**config.mk**
```make
export PLATFORM = asap7
export DESIGN_NAME = bru_redirect_ctrl
export DESIGN_NICKNAME = d
export VERILOG_FILES = /design/src/rtl/bru_redirect_ctrl.sv
export SDC_FILE = /design/constraint.sdc
export NUM_CORES = 1
export LEC_CHECK = 0
export BUFFER_PORTS_ARGS = -buffer_cell BUFx4_ASAP7_75t_R
export CAP_MARGIN = 20
export CORE_UTILIZATION = 45
export CORNER = TC
export DETAILED_ROUTE_END_ITERATION = 6
export GPL_TIMING_DRIVEN = 1
export PLACE_DENSITY = 0.72
export SYNTH_ARGS = -nofsm -noshare
export SYNTH_HDL_FRONTEND = slang
export SYNTH_SLANG_ARGS = --single-unit
```
**constraint.sdc**
```tcl
# times in ps, capacitances in fF
create_clock -name clk -period 610 [get_ports clk]
set_input_delay 183 -clock clk [delete_from_list [all_inputs] [get_ports clk]]
set_output_delay 183 -clock clk [all_outputs]
set_load 5 [all_outputs]
```
**src/rtl/bru_redirect_ctrl.sv**
```systemverilog
// bru_redirect_ctrl: branch-mispredict recovery sequencer (restore checkpoint, kill younger ROB entries, redirect fetch)
// Ports: clk/rst (async active-low); bru_* resolved-branch report; rob_head_id for age compare;
// commit_flush overrides all; cp_restore_*/kill_* one-cycle strobes; fetch_redirect_* valid/ready
// handshake; busy = not idle; mispredict_count saturating count of captured mispredicts.
module bru_redirect_ctrl #(
  parameter int ADDR_WIDTH = 32,
  parameter int ROB_ID_WIDTH = 5,
  parameter int CHECKPOINT_ID_WIDTH = 4,
  parameter int HOLDOFF_CYCLES = 2
) (
  input  logic                           clk,
  input  logic                           rst,
  input  logic                           bru_valid,
  input  logic [ROB_ID_WIDTH-1:0]        bru_rob_id,
  input  logic [CHECKPOINT_ID_WIDTH-1:0] bru_checkpoint_id,
  input  logic                           bru_jump,
  input  logic [ADDR_WIDTH-1:0]          bru_next_pc,
  input  logic                           bru_predicted_jump,
  input  logic [ADDR_WIDTH-1:0]          bru_predicted_next_pc,
  input  logic [ROB_ID_WIDTH-1:0]        rob_head_id,
  input  logic                           commit_flush,
  output logic                           cp_restore_valid,
  output logic [CHECKPOINT_ID_WIDTH-1:0] cp_restore_id,
  output logic                           kill_valid,
  output logic [ROB_ID_WIDTH-1:0]        kill_rob_id,
  output logic                           fetch_redirect_valid,
  output logic [ADDR_WIDTH-1:0]          fetch_redirect_pc,
  input  logic                           fetch_redirect_ready,
  output logic                           busy,
  output logic [31:0]                    mispredict_count
);
  typedef enum logic [1:0] {IDLE, RESTORE, REDIRECT, HOLDOFF} state_t;
  state_t state_q, state_d;
  logic [ROB_ID_WIDTH-1:0] pend_rob_q, pend_rob_d, age_new, age_pend;
  logic [CHECKPOINT_ID_WIDTH-1:0] pend_cp_q, pend_cp_d;
  logic [ADDR_WIDTH-1:0] pend_pc_q, pend_pc_d;
  logic [3:0] cnt_q, cnt_d;
  logic [31:0] count_q, count_d;
  logic mispredict, capture;
  always_comb begin
    mispredict = bru_valid && (bru_jump != bru_predicted_jump ||
                 (bru_jump && bru_next_pc != bru_predicted_next_pc));
    // ages wrap modulo ROB depth; equal age is the pending branch itself
    age_new = bru_rob_id - rob_head_id;
    age_pend = pend_rob_q - rob_head_id;
    capture = mispredict && !commit_flush && (state_q == IDLE || age_new < age_pend);
    pend_rob_d = capture ? bru_rob_id : pend_rob_q;
    pend_cp_d = capture ? bru_checkpoint_id : pend_cp_q;
    pend_pc_d = capture ? bru_next_pc : pend_pc_q;
    count_d = (capture && !(&count_q)) ? count_q + 32'd1 : count_q;
    state_d = state_q;
    cnt_d = cnt_q;
    if (commit_flush) state_d = IDLE;
    else if (capture) state_d = RESTORE;
    else
      case (state_q)
        RESTORE: state_d = REDIRECT;
        REDIRECT:
          if (fetch_redirect_ready) begin
            state_d = (HOLDOFF_CYCLES == 0) ? IDLE : HOLDOFF;
            cnt_d = 4'(HOLDOFF_CYCLES);
          end
        HOLDOFF: begin
          cnt_d = cnt_q - 4'd1;
          state_d = (cnt_q <= 4'd1) ? IDLE : HOLDOFF;
        end
        default: state_d = IDLE;
      endcase
  end
  always_ff @(posedge clk or negedge rst) begin
    if (!rst) begin
      state_q <= IDLE;
      pend_rob_q <= '0;
      pend_cp_q <= '0;
      pend_pc_q <= '0;
      cnt_q <= '0;
      count_q <= '0;
    end else begin
      state_q <= state_d;
      pend_rob_q <= pend_rob_d;
      pend_cp_q <= pend_cp_d;
      pend_pc_q <= pend_pc_d;
      cnt_q <= cnt_d;
      count_q <= count_d;
    end
  end
  assign cp_restore_valid = state_q == RESTORE;
  assign kill_valid = state_q == RESTORE;
  assign cp_restore_id = pend_cp_q;
  assign kill_rob_id = pend_rob_q;
  assign fetch_redirect_valid = state_q == REDIRECT;
  assign fetch_redirect_pc = pend_pc_q;
  assign busy = state_q != IDLE;
  assign mispredict_count = count_q;
endmodule

```
==> flow_metrics.tcl, run 1 <==
set metrics [dict create \
    place.gp.congestion 0.5543 \
    die_h_um 14.14 \
    placed_cell_area_sq_um 88.02 \
    area_delta_synth_final_pct 35.09 \
    cts_buffers 9 \
    netlist_top_cells_count "INVx1 (106), DFFASRHQNx1 (79), NOR2x1 (55)" \
    first_global_vias 4854 \
    ys_warn_count 1 \
    startpoint_type "input port" \
    skew_ps 3.989 \
    initial_core_util 0.4618 \
    p_per_area_nw_per_um2 7518 \
    maxCapViolCount 0 \
    wl_per_cell_um 1.806 \
    yosysMostFrequentCell "INVx1" \
    cp-startpoint "rob_head_id[1]" \
    slew_viol_final 0 \
    reg2reg_depth 11 \
    drive_gt1_frac 0.3729 \
    clockBufferDepth 2 \
    rsz0062_at_grt "no" \
    grt_usage 0.09159 \
    cp_max_fo 74 \
    grt_pass1_wl_mm 2.310 \
    whs_ps 60.96 \
    clock-root-buffer "BUFx4" \
    reg2reg_to "fetch_redirect_pc[31]$_DFFE_PN0P_" \
    pre_cts_ws_ps 22.64 \
    final_hold_viol_count 0 \
    detail-route-antenna-nets 0 \
    first_pass_iters 3 \
    dp.cells 790 \
    synth_top_area_share 0.4513 \
    chipWidth_um 14.14 \
    clk_pin_slew_ps 22 \
    drt_wl_total_mm 1.452 \
    vias_per_cell 6.183 \
    antennaDiodeCount 0 \
    synth_flop_cell "DFFASRHQNx1" \
    yosysTopAreaCell "DFFASRHQNx1" \
    drtIter0Drc 137 \
    cts_tree "done" \
    die-area_sq_um 200.0 \
    path_class "input port to register" \
    slew-limit-headroom 0.3341 \
    syn_inst 474 \
    ys_types 34 \
    synth.area.top_cells "DFFASRHQNx1 (45%), XNOR2x2 (8.0%), NOR2x1 (7.3%)" \
    setup_slack_ps 81.91 \
    place_hpwl_mm 1.173 \
    cts_resized 0 \
    clk_latency_ps 63 \
    port_buffers 161 \
    end_kind "register" \
    rrSetupSlack_ps 147 \
    tightestPinTransition_ps 213.1 \
    dr_total_vias 4971 \
    async_flop_share 1.000 \
    fin_area_sq_um 89.64 \
    clock-sinks 79 \
    status "complete, no violations" \
    rr_startpoint "kill_rob_id[0]$_DFFE_PN0P_" \
    holdPathStages 1 \
    fmax_ghz 1.894 \
    fin_cells 804 \
    ys_ff_latch 79 \
    grt_max_degree 80 \
    hold_class "register to register" \
    total_power_uw 673.9 \
    crit_path_end "fetch_redirect_pc[31]$_DFFE_PN0P_" \
    finalSetupTns_ps 0 \
    hold_buffers 0 \
    arrival_ps 585 \
    syn_area_sq_um 66.35 \
    core_sq_um 143.7 \
    finalCritPeriodShare 0.8657 \
    syn_avg_cell_area_sq_um 0.1400 \
    nNetsFinal 802 \
    ir_drop_v 0.001766 \
    final-setup-viol-count 0 \
    ioPinCount 162 \
    drc_errors 0 \
    period_needed_ps 528.1 \
    synth-seq-area-share 0.4513 \
    grt_overflow 0 \
    crit_required_ps 667 \
    final_core_util 0.6238 \
    h-tree-depth 3 \
    leakage_nw 69.26 \
    postCtsSetupBuffers 0 \
    rows 44 \
]
==> cells by family (layout without fill, tap and decap cells) <==
logic type | Yosys count | count (layout) | share of synthesized area
adder cells (fa/ha/maj) | 10 | 10 | 0.02417
AND/OR/NAND/NOR | 133 | 133 | 0.1833
other | 1 | 79 | 0.0006592
flip-flops | 79 | 79 | 0.4513
XOR/XNOR | 57 | 57 | 0.1380
buffers and inverters | 121 | 285 | 0.08899
AO/OA/AOI/OAI | 73 | 73 | 0.1136
==> worst max-delay path, cell delays in order <==
cell and delay [ps]:
BUFx4 22, INVx1 22, FAx1 38, FAx1 35
XNOR2x2 42, XNOR2x2 29, OR2x2 18, AO221x1 26
AND4x2 46, BUFx10 46, NOR2x1 24, AO21x1 25
==> where the power goes <==
group | internal [mW] | switching [mW]
Sequential | 0.200 | 0.0426
Clock | 0.0475 | 0.0495
Combinational | 0.163 | 0.171
Total | 0.410 | 0.263
==> flip-flops by register name, indices dropped and copies added, names as in the netlist <==
signal	flops
cnt_q	4
cp_restore_id	4
fetch_redirect_pc	32
kill_rob_id	5
mispredict_count	32
state_q	2
==> how the worst min path moves through the flow <==
stage	slack [ps]	startpoint	endpoint
floorplan	59	mispredict_count[25]$_DFFE_PN0P_	mispredict_count[25]$_DFFE_PN0P_
CTS	61	mispredict_count[25]$_DFFE_PN0P_	mispredict_count[25]$_DFFE_PN0P_
detailed placement	62	mispredict_count[25]$_DFFE_PN0P_	mispredict_count[25]$_DFFE_PN0P_
global route	64	mispredict_count[25]$_DFFE_PN0P_	mispredict_count[25]$_DFFE_PN0P_
finish	61	mispredict_count[25]$_DFFE_PN0P_	mispredict_count[25]$_DFFE_PN0P_
global placement	62	mispredict_count[25]$_DFFE_PN0P_	mispredict_count[25]$_DFFE_PN0P_
==> cells in the final DEF, fill, tap and decap left out, types with 11 or more instances in the layout <==
cell	count
AND2x2	11
AND3x1	18
AO21x1	47
BUFx4	170
DFFASRHQNx1	79
INVx1	106
NOR2x1	55
OR3x1	11
OR4x1	12
TIEHIx1	79
XNOR2x2	33
XOR2x2	23
==> metal layers <==
layer	routed length, um	vias up	GRT usage
M1	-	1883	-
M2	509	2673	0.1943
M3	671	318	0.1715
M4	178	97	0.04673
M5	92	0	0.04098
M6	0	0	0
M7	0	-	0
==> final cells by class <==
class                      count  area, sq um
fill                         779        54.06
multi-input combinational    273        30.46
sequential                    79        29.95
timing repair buffer         165        16.96
inverter                     106        4.636
tie                           79        3.455
tap                           88        2.566
clock buffer                  14        1.618
Power figures use the tool's default switching activity.
==> run 2: changes to the inputs <==
- CELL_PAD_IN_SITES_DETAIL_PLACEMENT: unset -> 1
- CELL_PAD_IN_SITES_GLOBAL_PLACEMENT: unset -> 1
- CORE_UTILIZATION: 45 -> 41
- PLACE_DENSITY: 0.72 -> unset
- PLACE_DENSITY_LB_ADDON: unset -> 0.1
==> flow_metrics.tcl, run 2 (synthesis results as in run 1) <==
set metrics [dict create \
    maxCapViolCount 0 \
    drc_errors 0 \
    ir_drop_v 0.001755 \
    dr_total_vias 4961 \
    layout_common_cells "BUFx4 (170), INVx1 (106), DFFASRHQNx1 (79), TIEHIx1 (79), NOR2x1 (55)" \
    die_h_um 14.72 \
    nNetsFinal 803 \
    chipWidth_um 14.72 \
    grt_usage 0.08971 \
    whs_ps 60.82 \
    first_global_vias 4877 \
    core_sq_um 157.6 \
    die-area_sq_um 216.7 \
    end_kind "register" \
    grt_max_degree 80 \
    initial_core_util 0.4210 \
    first_pass_iters 3 \
    fmax_ghz 1.871 \
    hold_buffers 0 \
    cp-startpoint "rob_head_id[1]" \
    path_cells "BUFx4 -> INVx1 -> FAx1 -> FAx1 -> XNOR2x2 -> XNOR2x2 -> OR2x2 -> AO221x1 -> AND4x2 -> BUFx10 -> NOR2x1 -> AO21x1" \
    crit_required_ps 666 \
    wl_m2_um 573 \
    clk_latency_ps 63 \
    postCtsSetupBuffers 0 \
    cp_max_fo 78 \
    clockBufferDepth 2 \
    period_needed_ps 534.4 \
    leakage_nw 69.26 \
    status "complete, no violations" \
    clock-root-buffer "BUFx4" \
    place.gp.congestion 0.5626 \
    tightestPinTransition_ps 213.2 \
    ioPinCount 162 \
    clock-sinks 79 \
    finalCritPeriodShare 0.8761 \
    wl_per_cell_um 1.930 \
    dp.cells 795 \
    place_hpwl_mm 1.262 \
    startpoint_type "input port" \
    drive_gt1_frac 0.3738 \
    skew_ps 4.178 \
    h-tree-depth 3 \
    port_buffers 161 \
    grt_overflow 0 \
    rrSetupSlack_ps 138 \
    final_hold_viol_count 0 \
    slew-limit-headroom 0.3336 \
    path_class "input port to register" \
    cts_resized 0 \
    cp_num_buf_inv 3 \
    dr_wl_m3_um 727 \
    slew_viol_final 0 \
    vias_per_cell 6.132 \
    slowest_stage "AND4x2" \
    cts_buffers 9 \
    grt_pass1_wl_mm 2.435 \
    antennaDiodeCount 0 \
    setup_slack_ps 75.60 \
    fillerInstances 1161 \
    p_per_area_nw_per_um2 7496 \
    drtIter0Drc 155 \
    rr_startpoint "kill_rob_id[0]$_DFFE_PN0P_" \
    clk_pin_slew_ps 23 \
    rows 46 \
    cts_tree "done" \
    arrival_ps 591 \
    final_common_cell "BUFx4" \
    finalSetupTns_ps 0 \
    final-setup-viol-count 0 \
    fin_cells 809 \
    detail-route-antenna-nets 0 \
    drt_wl_total_mm 1.561 \
    m4_length_um 148 \
    area_delta_synth_final_pct 35.31 \
    hold_class "register to register" \
    rsz0062_at_grt "no" \
    worstHoldStart "mispredict_count[25]$_DFFE_PN0P_" \
    cp_slowest_stage_delay_ps 44 \
    cp_top_family "buffers and inverters" \
    pre_cts_ws_ps 23.38 \
]
-- run 2: changes by cell type in the layout (fill, tap and decap cells not counted), sizes merged --
cell / delta
BUF: +1
-- run 2: layout make-up --
type	instances	area [sq um]	area share
Clock buffer	14	1.618	0.01803
Tie cell	79	3.455	0.03849
Timing Repair Buffer	166	16.99	0.1892
Inverter	106	4.636	0.05164
Sequential cell	79	29.95	0.3335
Multi-Input combinational cell	273	30.46	0.3392
Tap cell	92	2.683	0.02988
-- run 2: per-layer routing --
metal	part of all wire	vias to the layer above	GRT usage
M1	-	1885	-
M2	0.37	2654	0.1925
M3	0.47	306	0.1708
M4	0.095	114	0.03558
M5	0.072	2	0.04440
M6	0	0	0
M7	0	-	0
-- run 2: worst paths after layout --
| kind | endpoint | cells past startpoint |
|---|---|---|
| max in group asynchronous | fetch_redirect_pc[1]$_DFFE_PN0P_ | 1 |
| min reg2reg | mispredict_count[25]$_DFFE_PN0P_ | 1 |
| max reg2reg | fetch_redirect_pc[19]$_DFFE_PN0P_ | 11 |
| min in group asynchronous | mispredict_count[21]$_DFFE_PN0P_ | 1 |
| max | fetch_redirect_pc[19]$_DFFE_PN0P_ | 12 |
| min | mispredict_count[25]$_DFFE_PN0P_ | 1 |
-- run 2: per-stage QoR --
| step | cell area [sq um] | total power [mW] | util |
|---|---|---|---|
| 6_report | 89.78 | 0.6731 | 0.5697 |
| 2_1_floorplan | 69.77 | 0.4666 | - |
| 4_1_cts | 89.78 | 0.6785 | 0.5697 |
| 3_3_place_gp | 88.17 | 0.5783 | 0.5594 |
| 5_1_grt | 89.78 | 0.6980 | 0.5697 |
| 3_5_place_dp | 88.17 | 0.5829 | 0.5594 |
-- run 2: where the power goes --
group / leakage [nW] / total (mW) / internal, mW / switching [mW]
clock network: 2.00 / 0.0964 / 0.0475 / 0.0489
logic: 53.1 / 0.334 / 0.163 / 0.171
registers: 14.2 / 0.242 / 0.200 / 0.0425
==> run 3: changes to the inputs <==
- ABC_AREA: unset -> 1
- CORE_UTILIZATION: 41 -> 43
==> flow_metrics.tcl, run 3 <==
set metrics [dict create \
    status "complete, no violations" \
    vias_per_cell 6.345 \
    finalCritPeriodShare 0.8883 \
    fmax_ghz 1.845 \
    crit_top_cell "NAND2x1" \
    ir_drop_v 0.001423 \
    holdPathStages 2 \
    synth.area.top_cells "DFFASRHQNx1 (37%), XOR2x2 (8.9%), OAI21x1 (7.9%)" \
    p_int_uw 304.1 \
    area_delta_synth_final_pct 29.03 \
    p_per_area_nw_per_um2 4923 \
    clock-sinks 79 \
    clockPowerShare 0.206 \
    initial_core_util 0.4390 \
    async_flop_share 1.000 \
    syn_area_sq_um 80.96 \
    cts_tree "done" \
    period_needed_ps 541.9 \
    leakage_nw 80.82 \
    power.switching_uw 210.1 \
    end_kind "register" \
    die_h_um 15.72 \
    skew_ps 4.243 \
    cp_slowest_stage_delay_ps 70 \
    first_pass_iters 4 \
    ys_warn_count 1 \
    nNetsFinal 924 \
    postCtsSetupBuffers 0 \
    grt_usage 0.09423 \
    hold_buffers 0 \
    place_hpwl_mm 1.469 \
    die-area_sq_um 247.2 \
    rr_startpoint "kill_rob_id[0]$_DFFE_PN0P_" \
    reg2reg_to "mispredict_count[13]$_DFFE_PN0P_" \
    slowest_stage "FAx1" \
    grt_overflow 0 \
    synth_top_area_share 0.3699 \
    rsz0062_at_grt "no" \
    p_seq_frac 0.310 \
    cp_top_family "buffers and inverters" \
    final-setup-viol-count 0 \
    core_sq_um 184.4 \
    port_buffers 161 \
    antennaDiodeCount 0 \
    cts_resized 0 \
    setup_slack_ps 68.11 \
    syn_avg_cell_area_sq_um 0.1352 \
    worstHoldStart "mispredict_count[31]$_DFFE_PN0P_" \
    hold_class "register to register" \
    place.gp.congestion 0.5527 \
    cts_buffers 9 \
    final_hold_viol_count 0 \
    drtIter0Drc 152 \
    wl_per_cell_um 1.980 \
    cp-startpoint "bru_rob_id[0]" \
    chipWidth_um 15.72 \
    ys_ff_latch 79 \
    path_cells "BUFx4 -> INVx1 -> NAND2x1 -> FAx1 -> FAx1 -> AO22x1 -> OAI22x1 -> OAI21x1 -> OAI21x1 -> BUFx6f -> NAND3x1 -> BUFx6f -> NAND2x1 -> NAND2x1" \
    tightestPinTransition_ps 200.1 \
    layout_common_cells "BUFx4 (170), INVx1 (97), DFFASRHQNx1 (79), TIEHIx1 (79), NAND2x1 (64)" \
    clockBufferDepth 2 \
    drc_errors 0 \
    cp_num_buf_inv 4 \
    total_power_uw 514.3 \
    swShare 0.4085 \
    dr_total_vias 5964 \
    slew_viol_final 0 \
    grt_pass1_wl_mm 3.003 \
    maxCapViolCount 0 \
    synth-seq-area-share 0.3699 \
    h-tree-depth 3 \
    ioPinCount 162 \
    startpoint_type "input port" \
    grt_max_degree 80 \
    drive_gt1_frac 0.3429 \
    cp_max_fo 40 \
    synth_flop_cell "DFFASRHQNx1" \
    rrSetupSlack_ps 140 \
    reg2reg_depth 13 \
    rows 50 \
    clock-root-buffer "BUFx4" \
    clk_pin_slew_ps 26 \
    ys_types 35 \
    crit_required_ps 657 \
    path_class "input port to register" \
    yosysTopAreaCell "DFFASRHQNx1" \
    detail-route-antenna-nets 0 \
    min_to "mispredict_count[31]$_DFFE_PN0P_" \
    netlist_top_cells_count "INVx1 (97), DFFASRHQNx1 (79), NAND2x1 (64)" \
    slew-limit-headroom 0.3747 \
    drt_wl_total_mm 1.861 \
    comb_power_share 0.484 \
    clk_latency_ps 65 \
    pre_cts_ws_ps -8.699 \
    arrival_ps 588 \
    syn_inst 599 \
    final_common_cell "BUFx4" \
    first_global_vias 6128 \
    yosysMostFrequentCell "INVx1" \
]
[run 3: changes by cell type after synthesis, sizes merged, moves of 7 or more]
cell / previous run / this run
NAND2: 4 / 68
OAI21: 5 / 55
AND3: 18 / 44
XOR2: 23 / 45
NAND3: 0 / 16
XNOR2: 34 / 25
OR3: 11 / 3
OR4: 12 / 4
NOR2: 55 / 48
[run 3: stage by stage]
step,util,area (sq um),std cells,setup TNS (ps),hold WS (ps)
after floorplan,-,84.37,677,0,74.26
after global placement,0.5566,102.7,924,0,68.08
after detailed placement,0.5566,102.7,924,-74.95,68.57
after CTS,0.5664,104.5,940,0,67.38
after global routing,0.5664,104.5,940,0,69.68
final,0.5664,104.5,940,0,66.97
[run 3: worst min-delay path, stage by stage, from the launching register on]
cell         delay [ps]
DFFASRHQNx1          55
INVx1                14
AO31x2               16
[run 3: cell type report]
class / instances / area [sq um]
tap: 100 / 2.916
fill: 1369 / 79.97
timing repair buffer: 168 / 17.28
inverter: 104 / 4.666
clock inverter: 4 / 0.3062
sequential: 79 / 29.95
tie: 79 / 3.455
multi-input combinational: 394 / 44.40
clock buffer: 12 / 1.502
[run 3: worst max path at each step]
| stage | cells past startpoint | to | slack (ps) |
|---|---|---|---|
| global placement | 14 | mispredict_count[30]$_DFFE_PN0P_ | 5 |
| floorplan | 12 | cp_restore_id[1]$_DFFE_PN0P_ | 59 |
| CTS | 14 | mispredict_count[24]$_DFFE_PN0P_ | 63 |
| finish | 14 | mispredict_count[13]$_DFFE_PN0P_ | 68 |
| global route | 14 | mispredict_count[30]$_DFFE_PN0P_ | 50 |
| detailed placement | 14 | mispredict_count[13]$_DFFE_PN0P_ | -9 |
[run 3: cell families after synthesis]
logic type | count (synthesis) | share of synthesized area
adders and majority gates | 4 | 0.01008
xor gates and xnor gates | 70 | 0.1387
AOI/OAI and AO/OA | 115 | 0.1522
other | 1 | 0.0005402
DFF | 79 | 0.3699
buffers and inverters | 125 | 0.08122
and+or+nand+nor | 205 | 0.2474
[run 3: layer usage]
metal  routed length (um)  share of wire  vias to the layer above  global-route usage
M2                    665           0.36                     3292              0.1911
M5                     95          0.051                        0             0.03352
M7                      0              0                        -                   0
M3                    919           0.49                      310              0.1952
M6                      0              0                        0                   0
M4                    181          0.097                       95             0.04119
M1                      -              -                     2267                   -
[run 3: power by group through the flow]
stage	Combinational (mW)	Clock (mW)	Sequential, mW
2_1_floorplan	0.175	0	0.161
5_1_grt	0.260	0.112	0.161
4_1_cts	0.251	0.107	0.160
3_5_place_dp	0.250	0	0.163
6_report	0.249	0.106	0.159
3_3_place_gp	0.248	0	0.162
